$ cat config.mk
export PLATFORM = ihp-sg13g2
export DESIGN_NAME = alu_main
export DESIGN_NICKNAME = d
export VERILOG_FILES = /design/src/rtl/alu_main.sv
export SDC_FILE = /design/constraint.sdc
export NUM_CORES = 1
export LEC_CHECK = 0
export BUFFER_PORTS_ARGS = -buffer_cell sg13g2_buf_2
export CORE_MARGIN = 22
export CORE_UTILIZATION = 55
export CTS_CLUSTER_SIZE = 5
export DETAILED_ROUTE_END_ITERATION = 16
export PLACE_DENSITY_LB_ADDON = 0.12
export SYNTH_ARGS = -nofsm -noshare
export SYNTH_HDL_FRONTEND = slang
export SYNTH_SLANG_ARGS = --single-unit
export TNS_END_PERCENT = 10
$ cat constraint.sdc
create_clock -name clk -period 5.8 [get_ports clk]
set_clock_uncertainty 0.2 [all_clocks]
set_input_delay 0.29 -clock clk [delete_from_list [all_inputs] [get_ports clk]]
set_output_delay 0.29 -clock clk [all_outputs]
set_load 0.02 [all_outputs]
$ cat src/rtl/alu_main.sv
// alu_main: clocked 8-bit ALU with per-operand input muxes, one-hot
// operation select, registered result and a 2-bit sequence FSM.
// Ports:
//   clk, rst        - rising-edge clock, async active-high reset
//   on              - enable; 0 forces the FSM to OFF
//   in_sel[2:0]     - operand mux: [0] clear, [1] load, [2] persist (= hold)
//   num1, num2      - operand A / B inputs
//   final1, final2  - operand A / B registers
//   out_sel[6:0]    - one-hot op select (ADD,SUB,MUL,DIV,AND,OR,XOR from bit6)
//   out             - registered ALU result
//   currState       - state register; nextState - combinational next state
module alu_main (
  input  logic       clk,
  input  logic       rst,
  input  logic       on,
  input  logic [2:0] in_sel,
  input  logic [7:0] num1,
  input  logic [7:0] num2,
  output logic [7:0] final1,
  output logic [7:0] final2,
  input  logic [6:0] out_sel,
  output logic [7:0] out,
  output logic [1:0] currState,
  output logic [1:0] nextState
);

  localparam int unsigned DW = 8;
  localparam int unsigned SW = 7;

  typedef enum logic [1:0] {
    S_OFF   = 2'b00,
    S_READY = 2'b01,
    S_EXEC  = 2'b10,
    S_ERROR = 2'b11
  } state_t;

  state_t            r_state;
  state_t            w_next;
  logic [DW-1:0]     r_a;
  logic [DW-1:0]     r_b;
  logic [DW-1:0]     r_out;
  logic              w_sel_valid;
  logic [2*DW-1:0]   w_mul;
  logic [DW-1:0]     w_alu;

  // Exactly one select bit set.
  assign w_sel_valid = (out_sel != SW'(0)) && ((out_sel & (out_sel - SW'(1))) == SW'(0));

  // Next-state logic; enable has top priority.
  always_comb begin
    w_next = r_state;
    if (!on) begin
      w_next = S_OFF;
    end else begin
      case (r_state)
        S_OFF:   w_next = S_READY;
        S_READY: w_next = w_sel_valid ? S_EXEC  : S_ERROR;
        S_EXEC:  w_next = w_sel_valid ? S_EXEC  : S_ERROR;
        S_ERROR: w_next = w_sel_valid ? S_READY : S_ERROR;
        default: w_next = S_OFF;
      endcase
    end
  end

  // State register.
  always_ff @(posedge clk or posedge rst) begin
    if (rst) r_state <= S_OFF;
    else     r_state <= w_next;
  end

  // Combinational ALU on the operand registers; invalid select yields 0.
  assign w_mul = (2*DW)'(r_a) * (2*DW)'(r_b);

  always_comb begin
    w_alu = '0;
    case (out_sel)
      7'b1000000: w_alu = r_a + r_b;
      7'b0100000: w_alu = r_a - r_b;
      7'b0010000: w_alu = w_mul[DW-1:0];
      7'b0001000: w_alu = (r_b == DW'(0)) ? DW'(8'hFF) : (r_a / r_b);
      7'b0000100: w_alu = r_a & r_b;
      7'b0000010: w_alu = r_a | r_b;
      7'b0000001: w_alu = r_a ^ r_b;
      default:    w_alu = '0;
    endcase
  end

  // Operand registers: clear beats load; persist behaves as hold; frozen in OFF.
  always_ff @(posedge clk or posedge rst) begin
    if (rst) begin
      r_a <= '0;
      r_b <= '0;
    end else if (r_state != S_OFF) begin
      casez (in_sel)
        3'b??1: begin
          r_a <= '0;
          r_b <= '0;
        end
        3'b?10: begin
          r_a <= num1;
          r_b <= num2;
        end
        default: begin
          r_a <= r_a;
          r_b <= r_b;
        end
      endcase
    end
  end

  // Result register: cleared when powering off or in OFF, loaded only from EXEC.
  always_ff @(posedge clk or posedge rst) begin
    if (rst) begin
      r_out <= '0;
    end else if (!on || (r_state == S_OFF)) begin
      r_out <= '0;
    end else if (r_state == S_EXEC) begin
      r_out <= w_alu;
    end
  end

  assign final1    = r_a;
  assign final2    = r_b;
  assign out       = r_out;
  assign currState = r_state;
  assign nextState = w_next;

endmodule

==> impl_metrics.toml, run 1 <==
[route]
detail-route-antenna-nets = 0
dr.pass1.iters = 4
drc = 0
drt-total-wl_um = 27100
vias = 6918
wl_metal4_um = 2400
wl_metal2_um = 12400
wl_metal3_um = 12200
vias_per_cell = 6.86
wire_per_inst_um = 26.9
drt_iter0_markers = 501

[timing]
hold_slack_ns = 0.0688
fmax_mhz = 176
setup_viol = 0
hold_viol = 0
finalCritPeriodShare_pct = 98.1
slew_headroom_pct = 68.6
fin_crit_ns = 5.69
worst_pin_slew_ns = 0.787
fanout_violations = 0
setup_slack_ns = 0.111
timing.final.max_slew_violations = 0

[grt]
grt_pass1_vias = 6270
grt_overflow = 0
antenna_found_initial = 0
grt_max_degree = 9
grt_pass1_wl_um = 40500
grt_usage_pct = 11.0

[worst_setup_path]
cpMostUsedCell = "buf_1"
cp.depth = 52
slowest_stage = "or4_1"
rrSetupSlack_ns = 0.11
r2r_start = "final2[4]$_DFFE_PP0P_"
critPathArrivalTime_ns = 5.57
endpoint_kind = "flop"
crit_path_max_fanout = 8
critPathMaxStageDelay_ns = 0.31
crit_family = "buffers and inverters"
start_kind = "flop"
critPathKind = "reg -> reg"
required_ns = 5.68
reg2reg_to = "out[0]$_DFFE_PP0P_"
path_buf_inv = 32
r2r_cells = 52

[floorplanning]
dieHeight_um = 177
well_tap_count = 0
initial_core_util_pct = 55.5
num_rows = 35
die_area_um2 = 31300
ios = 57
core_area_um2 = 17500
die_w_um = 177

[pwr]
power_leakage_uw = 0.475
finalPower_uw = 1020
power_density_nw_per_um2 = 95.5
irDropWorstVdd_uv = 3030

[synth]
syn_area_um2 = 9730
synth-seq-area-share_pct = 13.1
syn_nets = 908
syn_avg_cell_area_um2 = 11.1
synthFlopType = "dfrbpq_1"
syn_inst = 879
ys_ff_latch = 26
yosysWarnings = 1
yosysUniqueCellTypes = 39

[worst_hold_path]
min_to = "final1[5]$_DFFE_PP0P_"
worst_hold_startpoint = "num1[5]"
hold_depth = 3
hold_path_class = "in -> reg"

[layout]
areaGrowthSynthToFinish_pct = 9.66
seq_area_um2 = 1280
fillers = 1004
diodes = 0
utilization_pct = 60.9
drive_above_1_share_pct = 10.4
layout_common_cells = "139 x buf_1, 109 x nand2_1, 81 x o21ai_1"
nNetsFinal = 1037
multi_input_area_um2 = 7380
final_common_cell = "buf_1"

[cts]
cts_sinks = 26
cts_tree = "done"
clock_latency_ns = 0.19
h-tree-depth = 2
cts_root_buf = "buf_4"
cts_buffers = 5
path_clk_slew_ns = 0.05
postCtsHoldBufs = 0
clk_path_buf_depth = 2

[status]
status = "complete, no violations"

[place]
globalplace.congestion = 0.590
pre_cts_slack_ns = 0.0723
hpwl_um = 21500
port-buffer-count = 55

[run]
maxCapViolations = 0
==> worst register-to-register path: cells and delay by family (launching register included) <==
family                 cells  stage delay, ns
buffers and inverters     32            2.43
AND/OR/NAND/NOR           10            1.43
AO/OA/AOI/OAI             10            1.28
flip-flops                 1            0.24
==> logic make-up after synthesis <==
family | count (synthesis) | share of synthesized area (%)
AOI/OAI and AO/OA | 240 | 25.8
xor gates and xnor gates | 81 | 12.1
buffers and inverters | 136 | 11.6
DFF | 26 | 13.1
muxes | 12 | 2.26
and+or+nand+nor | 384 | 35.1
==> per-layer routing <==
layer | part of all wire, % | up-vias | global-route usage, %
Metal5 | 0.096 | - | 0
Metal4 | 8.9 | 2 | 0.526
Metal3 | 45 | 437 | 17.9
Metal2 | 46 | 3171 | 26.6
Metal1 | - | 3308 | -
==> power by group <==
group	switching [uW]	internal, uW
Sequential	12.4	255
Clock	38.8	32.9
Combinational	399	281
==> sequential cells by signal (all words and copies together) (netlist names) <==
signal and count:
currState 2, final2 8, final1 8, out 8
==> per-stage QoR <==
step | area [um2] | TNS [ns] | cells
after floorplan | 9730 | 0 | 879
after global placement | 10200 | 0 | 954
after detailed placement | 10200 | 0 | 954
after CTS | 10300 | 0 | 961
after global routing | 10700 | -0.174 | 1008
final | 10700 | 0 | 1008
==> area by class of cell <==
| cell class | count | share of cell area, % |
|---|---|---|
| clock inverters | 2 | 0.102 |
| clock buffers | 5 | 0.680 |
| repair buffers | 207 | 15.5 |
| flip-flops and latches | 26 | 12.0 |
| multi-input cells | 717 | 69.1 |
| inverters | 51 | 2.63 |
==> synthesized netlist by cell type (all sizes together) (14+ instances only) <==
library cell	number	share of area (%)
a22oi	35	3.9
nand3	18	1.7
dfrbpq	26	13
nand4	20	2.2
nand2	111	8.4
nor2b	14	1.3
xnor2	63	9.4
o21ai	81	7.5
nor2	71	5.4
a21o	28	3.7
inv	51	2.9
nor4	15	2.1
a21oi	69	6.7
buf	85	8.7
a221oi	27	4.0
or2	24	2.2
nor3	37	3.7
nand2b	33	3.1
xor2	18	2.7
and2	17	1.6
==> worst max-delay path by stage <==
stage,from,end,slack (ns)
5_1_grt,final2[4]$_DFFE_PP0P_,out[0]$_DFFE_PP0P_,-0.17
4_1_cts,final2[0]$_DFFE_PP0P_,out[0]$_DFFE_PP0P_,0.04
3_5_place_dp,final2[0]$_DFFE_PP0P_,out[0]$_DFFE_PP0P_,0.07
3_3_place_gp,final2[5]$_DFFE_PP0P_,out[0]$_DFFE_PP0P_,0.17
6_report,final2[4]$_DFFE_PP0P_,out[0]$_DFFE_PP0P_,0.11
2_1_floorplan,final2[7]$_DFFE_PP0P_,out[0]$_DFFE_PP0P_,0.85
==> repair_timing <==
item	in CTS	in global routing
gates resized for setup	0	12
setup buffers	0	47
endpoints found under the setup margin	0	1
(Power assumes the default switching activity.)
==> run 2, diff against run 1 <==
--- a/config.mk
+++ b/config.mk
@@ -5,7 +5,7 @@
 export SDC_FILE = /design/constraint.sdc
 export NUM_CORES = 1
 export LEC_CHECK = 0
-export BUFFER_PORTS_ARGS = -buffer_cell sg13g2_buf_2
+export BUFFER_PORTS_ARGS = -buffer_cell sg13g2_buf_1
 export CORE_MARGIN = 22
 export CORE_UTILIZATION = 55
 export CTS_CLUSTER_SIZE = 5
==> impl_metrics.toml, run 2 (synthesis gave the netlist of run 1 again) <==
[grt]
grt_overflow = 0
grt_pass1_wl_um = 40100
grt_max_degree = 9
antenna_found_initial = 0
grt_usage_pct = 10.9
grt_pass1_vias = 6218

[layout]
stdcell_area_um2 = 10500
layoutNonFillerInstCount = 998
final_common_cell = "buf_1"
layout_common_cells = "184 x buf_1, 109 x nand2_1, 81 x o21ai_1"
nNetsFinal = 1027
diodes = 0
drive_above_1_share_pct = 5.21
areaGrowthSynthToFinish_pct = 7.72
utilization_pct = 59.8

[cts]
cts_buffers = 5
cts_sinks = 26
clock_latency_ns = 0.19
h-tree-depth = 2
cts_tree = "done"
path_clk_slew_ns = 0.04
clk_path_buf_depth = 2
cts_root_buf = "buf_4"
postCtsHoldBufs = 0

[floorplanning]
initial_core_util_pct = 55.5
num_rows = 35
core_area_um2 = 17500
die_w_um = 177
ios = 57
die_area_um2 = 31300
well_tap_count = 0
dieHeight_um = 177

[route]
vias_per_cell = 6.81
wire_per_inst_um = 26.1
drt-total-wl_um = 26000
vias = 6800
drt_iter0_markers = 467
dr.pass1.iters = 5
drc = 0
detail-route-antenna-nets = 0

[timing]
worst_pin_slew_ns = 0.665
finalCritPeriodShare_pct = 95.9
fmax_mhz = 180
setup_viol = 0
slew_headroom_pct = 73.5
hold_viol = 0
fin_crit_ns = 5.56
timing.final.max_slew_violations = 0
fanout_violations = 0

[worst_setup_path]
critPathArrivalTime_ns = 5.44
endpoint_kind = "flop"
required_ns = 5.67
start_kind = "flop"
slowest_stage = "a221oi_1"
critPathKind = "reg -> reg"
crit_path_max_fanout = 7
critPathMaxStageDelay_ns = 0.34

[place]
hpwl_um = 21500
globalplace.congestion = 0.591
port-buffer-count = 55
dpl-instance-area_um2 = 10100
post-place-cells = 960

[worst_hold_path]
hold_path_class = "in -> reg"

[status]
status = "complete, no violations"

[run]
maxCapViolations = 0

[pwr]
power_leakage_uw = 0.474
power_density_nw_per_um2 = 95.0
irDropWorstVdd_uv = 1780
finalPower_uw = 996
[run 2: power breakdown]
group / total, uW / switching, uW / internal (uW)
Clock: 69.0 / 35.8 / 32.9
Sequential: 266 / 11.5 / 255
Combinational: 661 / 391 / 270
Total: 996 / 438 / 557
[run 2: final timing paths]
kind / startpoint / endpoint / slack, ns / cells after the start
min: num1[1] / final1[1]$_DFFE_PP0P_ / 0.07 / 3
max: final2[2]$_DFFE_PP0P_ / out[0]$_DFFE_PP0P_ / 0.24 / 38
max in group asynchronous: rst / out[2]$_DFFE_PP0P_ / 4.94 / 3
min reg2reg: out[7]$_DFFE_PP0P_ / out[7]$_DFFE_PP0P_ / 0.09 / 2
min in group asynchronous: rst / currState[1]$_DFF_PP0_ / 0.17 / 2
max reg2reg: final2[2]$_DFFE_PP0P_ / out[0]$_DFFE_PP0P_ / 0.24 / 38
[run 2: repair_timing]
action,CTS,global route
setup buffers,0,31
gates resized for setup,0,15
endpoints found under the setup margin,0,1
[run 2: worst max-delay path, delay by kind of cell, from the launching register on]
kind | cells | cell delay (ns)
simple gates | 13 | 1.55
flops | 1 | 0.22
xor+xnor | 1 | 0.12
compound gates | 14 | 2.03
buf+inv | 10 | 1.30
[run 2: final cells by class]
cell class,instances,area (um2)
Clock buffer,5,72.6
Clock inverter,2,10.9
Fill cell,1053,7040
Inverter,51,285
Multi-Input combinational cell,717,7380
Sequential cell,26,1280
Timing Repair Buffer,197,1460
[run 2: per-stage QoR]
stage / setup WS, ns / hold WS, ns / TNS [ns]
2_1_floorplan: 0.847 / 0.122 / 0
3_3_place_gp: 0.229 / 0.0754 / 0
3_5_place_dp: 0.0980 / 0.0753 / 0
4_1_cts: 0.0529 / 0.0570 / 0
5_1_grt: -0.0558 / 0.0526 / -0.0558
6_report: 0.236 / 0.0672 / 0
[run 2: per-layer routing]
| layer | vias up | routed length [um] | GRT usage [%] |
|---|---|---|---|
| Metal1 | 3285 | - | - |
| Metal3 | 389 | 11800 | 17.4 |
| Metal2 | 3123 | 11800 | 26.7 |
| Metal4 | 3 | 2330 | 0.526 |
| Metal5 | - | 18 | 0 |
==> run 3, diff against run 2 <==
--- a/config.mk
+++ b/config.mk
@@ -5,6 +5,7 @@
 export SDC_FILE = /design/constraint.sdc
 export NUM_CORES = 1
 export LEC_CHECK = 0
+export ABC_AREA = 1
 export BUFFER_PORTS_ARGS = -buffer_cell sg13g2_buf_1
 export CORE_MARGIN = 22
 export CORE_UTILIZATION = 55
==> impl_metrics.toml, run 3 <==
[timing]
slew_headroom_pct = 70.3
fmax_mhz = 189
fanout_violations = 0
timing.final.max_slew_violations = 0
hold_slack_ns = 0.0487
finalCritPeriodShare_pct = 91.2
fin_crit_ns = 5.29
worst_pin_slew_ns = 0.744
tns_ns = 0
hold_viol = 0
setup_viol = 0

[pwr]
p_switching_uw = 452
power_density_nw_per_um2 = 132
pwr-share-clk_pct = 7.3
pwr-share-comb_pct = 65.8
power_leakage_uw = 0.328
seq_power_share_pct = 27.0
internal_power_uw = 527
power_switching_share_pct = 46.2
irDropWorstVdd_uv = 3470

[grt]
grt_overflow = 0
grt_max_degree = 9
grt_usage_pct = 9.02
grt_pass1_wl_um = 25400
grt_pass1_vias = 4022
antenna_found_initial = 0

[layout]
drive_above_1_share_pct = 9.17
layout_common_cells = "122 x nand2_1, 88 x buf_1, 68 x o21ai_1"
diodes = 0
areaGrowthSynthToFinish_pct = 6.38
nNetsFinal = 738
final_common_cell = "nand2_1"

[synth]
yosysTopAreaCell = "dfrbpq_1"
ys_ff_latch = 26
yosysUniqueCellTypes = 31
synth-seq-area-share_pct = 18.2
yosysWarnings = 1
synthFlopType = "dfrbpq_1"
syn_area_um2 = 6990
yosysTopAreaCellShare_pct = 18.2
synthTopCellsByArea = "dfrbpq_1 18%, nand2_1 13%, xnor2_1 12%"
syn_avg_cell_area_um2 = 10.9
syn_nets = 668
yosys-top-cells-count = "122 x nand2_1, 68 x o21ai_1, 64 x inv_1"
syn_inst = 639
synth.most_common_cell = "nand2_1"

[route]
dr.pass1.iters = 4
detail-route-antenna-nets = 0
vias = 4211
vias_per_cell = 5.94
drt_iter0_markers = 251
drc = 0
drt-total-wl_um = 16300
wire_per_inst_um = 22.9

[floorplanning]
die_w_um = 157
num_rows = 29
core_area_um2 = 12300
dieHeight_um = 157
initial_core_util_pct = 56.8
ios = 57
die_area_um2 = 24600
well_tap_count = 0

[worst_setup_path]
cpMostUsedCell = "nand2_2"
critPathMaxStageDelay_ns = 0.26
critPathKind = "reg -> reg"
required_ns = 5.67
slowest_stage = "dfrbpq_2"
start_kind = "flop"
critPathArrivalTime_ns = 5.16
crit_family = "simple AND/OR/NAND/NOR gates"
crit_path_max_fanout = 8
endpoint_kind = "flop"
path_buf_inv = 7

[cts]
cts_buffers = 5
path_clk_slew_ns = 0.05
cts_sinks = 26
cts_root_buf = "buf_4"
postCtsHoldBufs = 0
clock_latency_ns = 0.19
clk_path_buf_depth = 2
cts_tree = "done"
h-tree-depth = 2

[place]
globalplace.congestion = 0.541
port-buffer-count = 55
hpwl_um = 13700

[run]
maxCapViolations = 0

[worst_hold_path]
hold_path_class = "in -> reg"

[status]
status = "complete, no violations"
-- run 3: changes by cell type after synthesis, sizes merged, moves of 21 or more --
cell    delta
nand2     +45
nor3      -24
a21o      -25
buf       -57
a221oi    -21
a22oi     -26
a21oi     -30
-- run 3: cell families (layout without fill, tap and decap cells) --
kind of cell / after synthesis / after routing / share of synthesized area (%)
buf+inv: 99 / 169 / 10.2
xor+xnor: 83 / 83 / 17.2
compound gates: 125 / 125 / 17.5
flops: 26 / 26 / 18.2
simple gates: 306 / 306 / 36.9
-- run 3: layout make-up --
cell class | instances | area [um2]
flip-flops and latches | 26 | 1280
inverters | 71 | 406
clock buffers | 5 | 72.6
clock inverters | 2 | 10.9
multi-input cells | 514 | 5010
repair buffers | 91 | 666
fillers | 737 | 4880
-- run 3: power groups by stage --
stage | Clock, uW | Combinational (uW) | Sequential, uW
floorplan | 0 | 532 | 268
finish | 71.2 | 644 | 264
global route | 79.3 | 715 | 265
global placement | 0 | 607 | 267
CTS | 73.4 | 630 | 263
detailed placement | 0 | 627 | 267
-- run 3: metrics by stage --
step                cell area, um2  utilization [%]  cells  power, uW  setup WS, ns
finish                        7440             60.4    709        979         0.509
global placement              7320             59.4    698        874         0.562
CTS                           7400             60.1    705        966         0.375
floorplan                     6990                -    639        800          1.45
global route                  7440             60.4    709       1060      -0.00438
detailed placement            7320             59.4    698        894         0.415
-- run 3: path summary, 6_finish.rpt --
path | startpoint | depth (start not counted) | slack, ns | to
setup / recovery | final2[2]$_DFFE_PP0P_ | 55 | 0.51 | out[0]$_DFFE_PP0P_
hold reg to reg | out[2]$_DFFE_PP0P_ | 2 | 0.10 | out[2]$_DFFE_PP0P_
max in group asynchronous | rst | 4 | 4.71 | final1[3]$_DFFE_PP0P_
setup reg to reg | final2[2]$_DFFE_PP0P_ | 55 | 0.51 | out[0]$_DFFE_PP0P_
min in group asynchronous | rst | 2 | 0.19 | final1[4]$_DFFE_PP0P_
hold / removal | num2[2] | 3 | 0.05 | final2[2]$_DFFE_PP0P_
-- run 3: worst min-delay path: cells and delay by family --
kind | cells | cell delay (ns)
compound gates | 1 | 0.04
simple gates | 1 | 0.03
buf+inv | 1 | 0.05
-- run 3: per-layer routing --
metal	global-route usage, %	vias to the layer above	wire length (um)
Metal3	14.3	154	7100
Metal1	-	2209	-
Metal2	22.7	1848	8170
Metal5	0	-	0
Metal4	0.0569	0	996
-- run 3: what timing repair did --
| action | in CTS | in global routing |
|---|---|---|
| gates resized for setup | 0 | 2 |
| setup buffers | 0 | 4 |
| setup endpoints to repair | 0 | 2 |
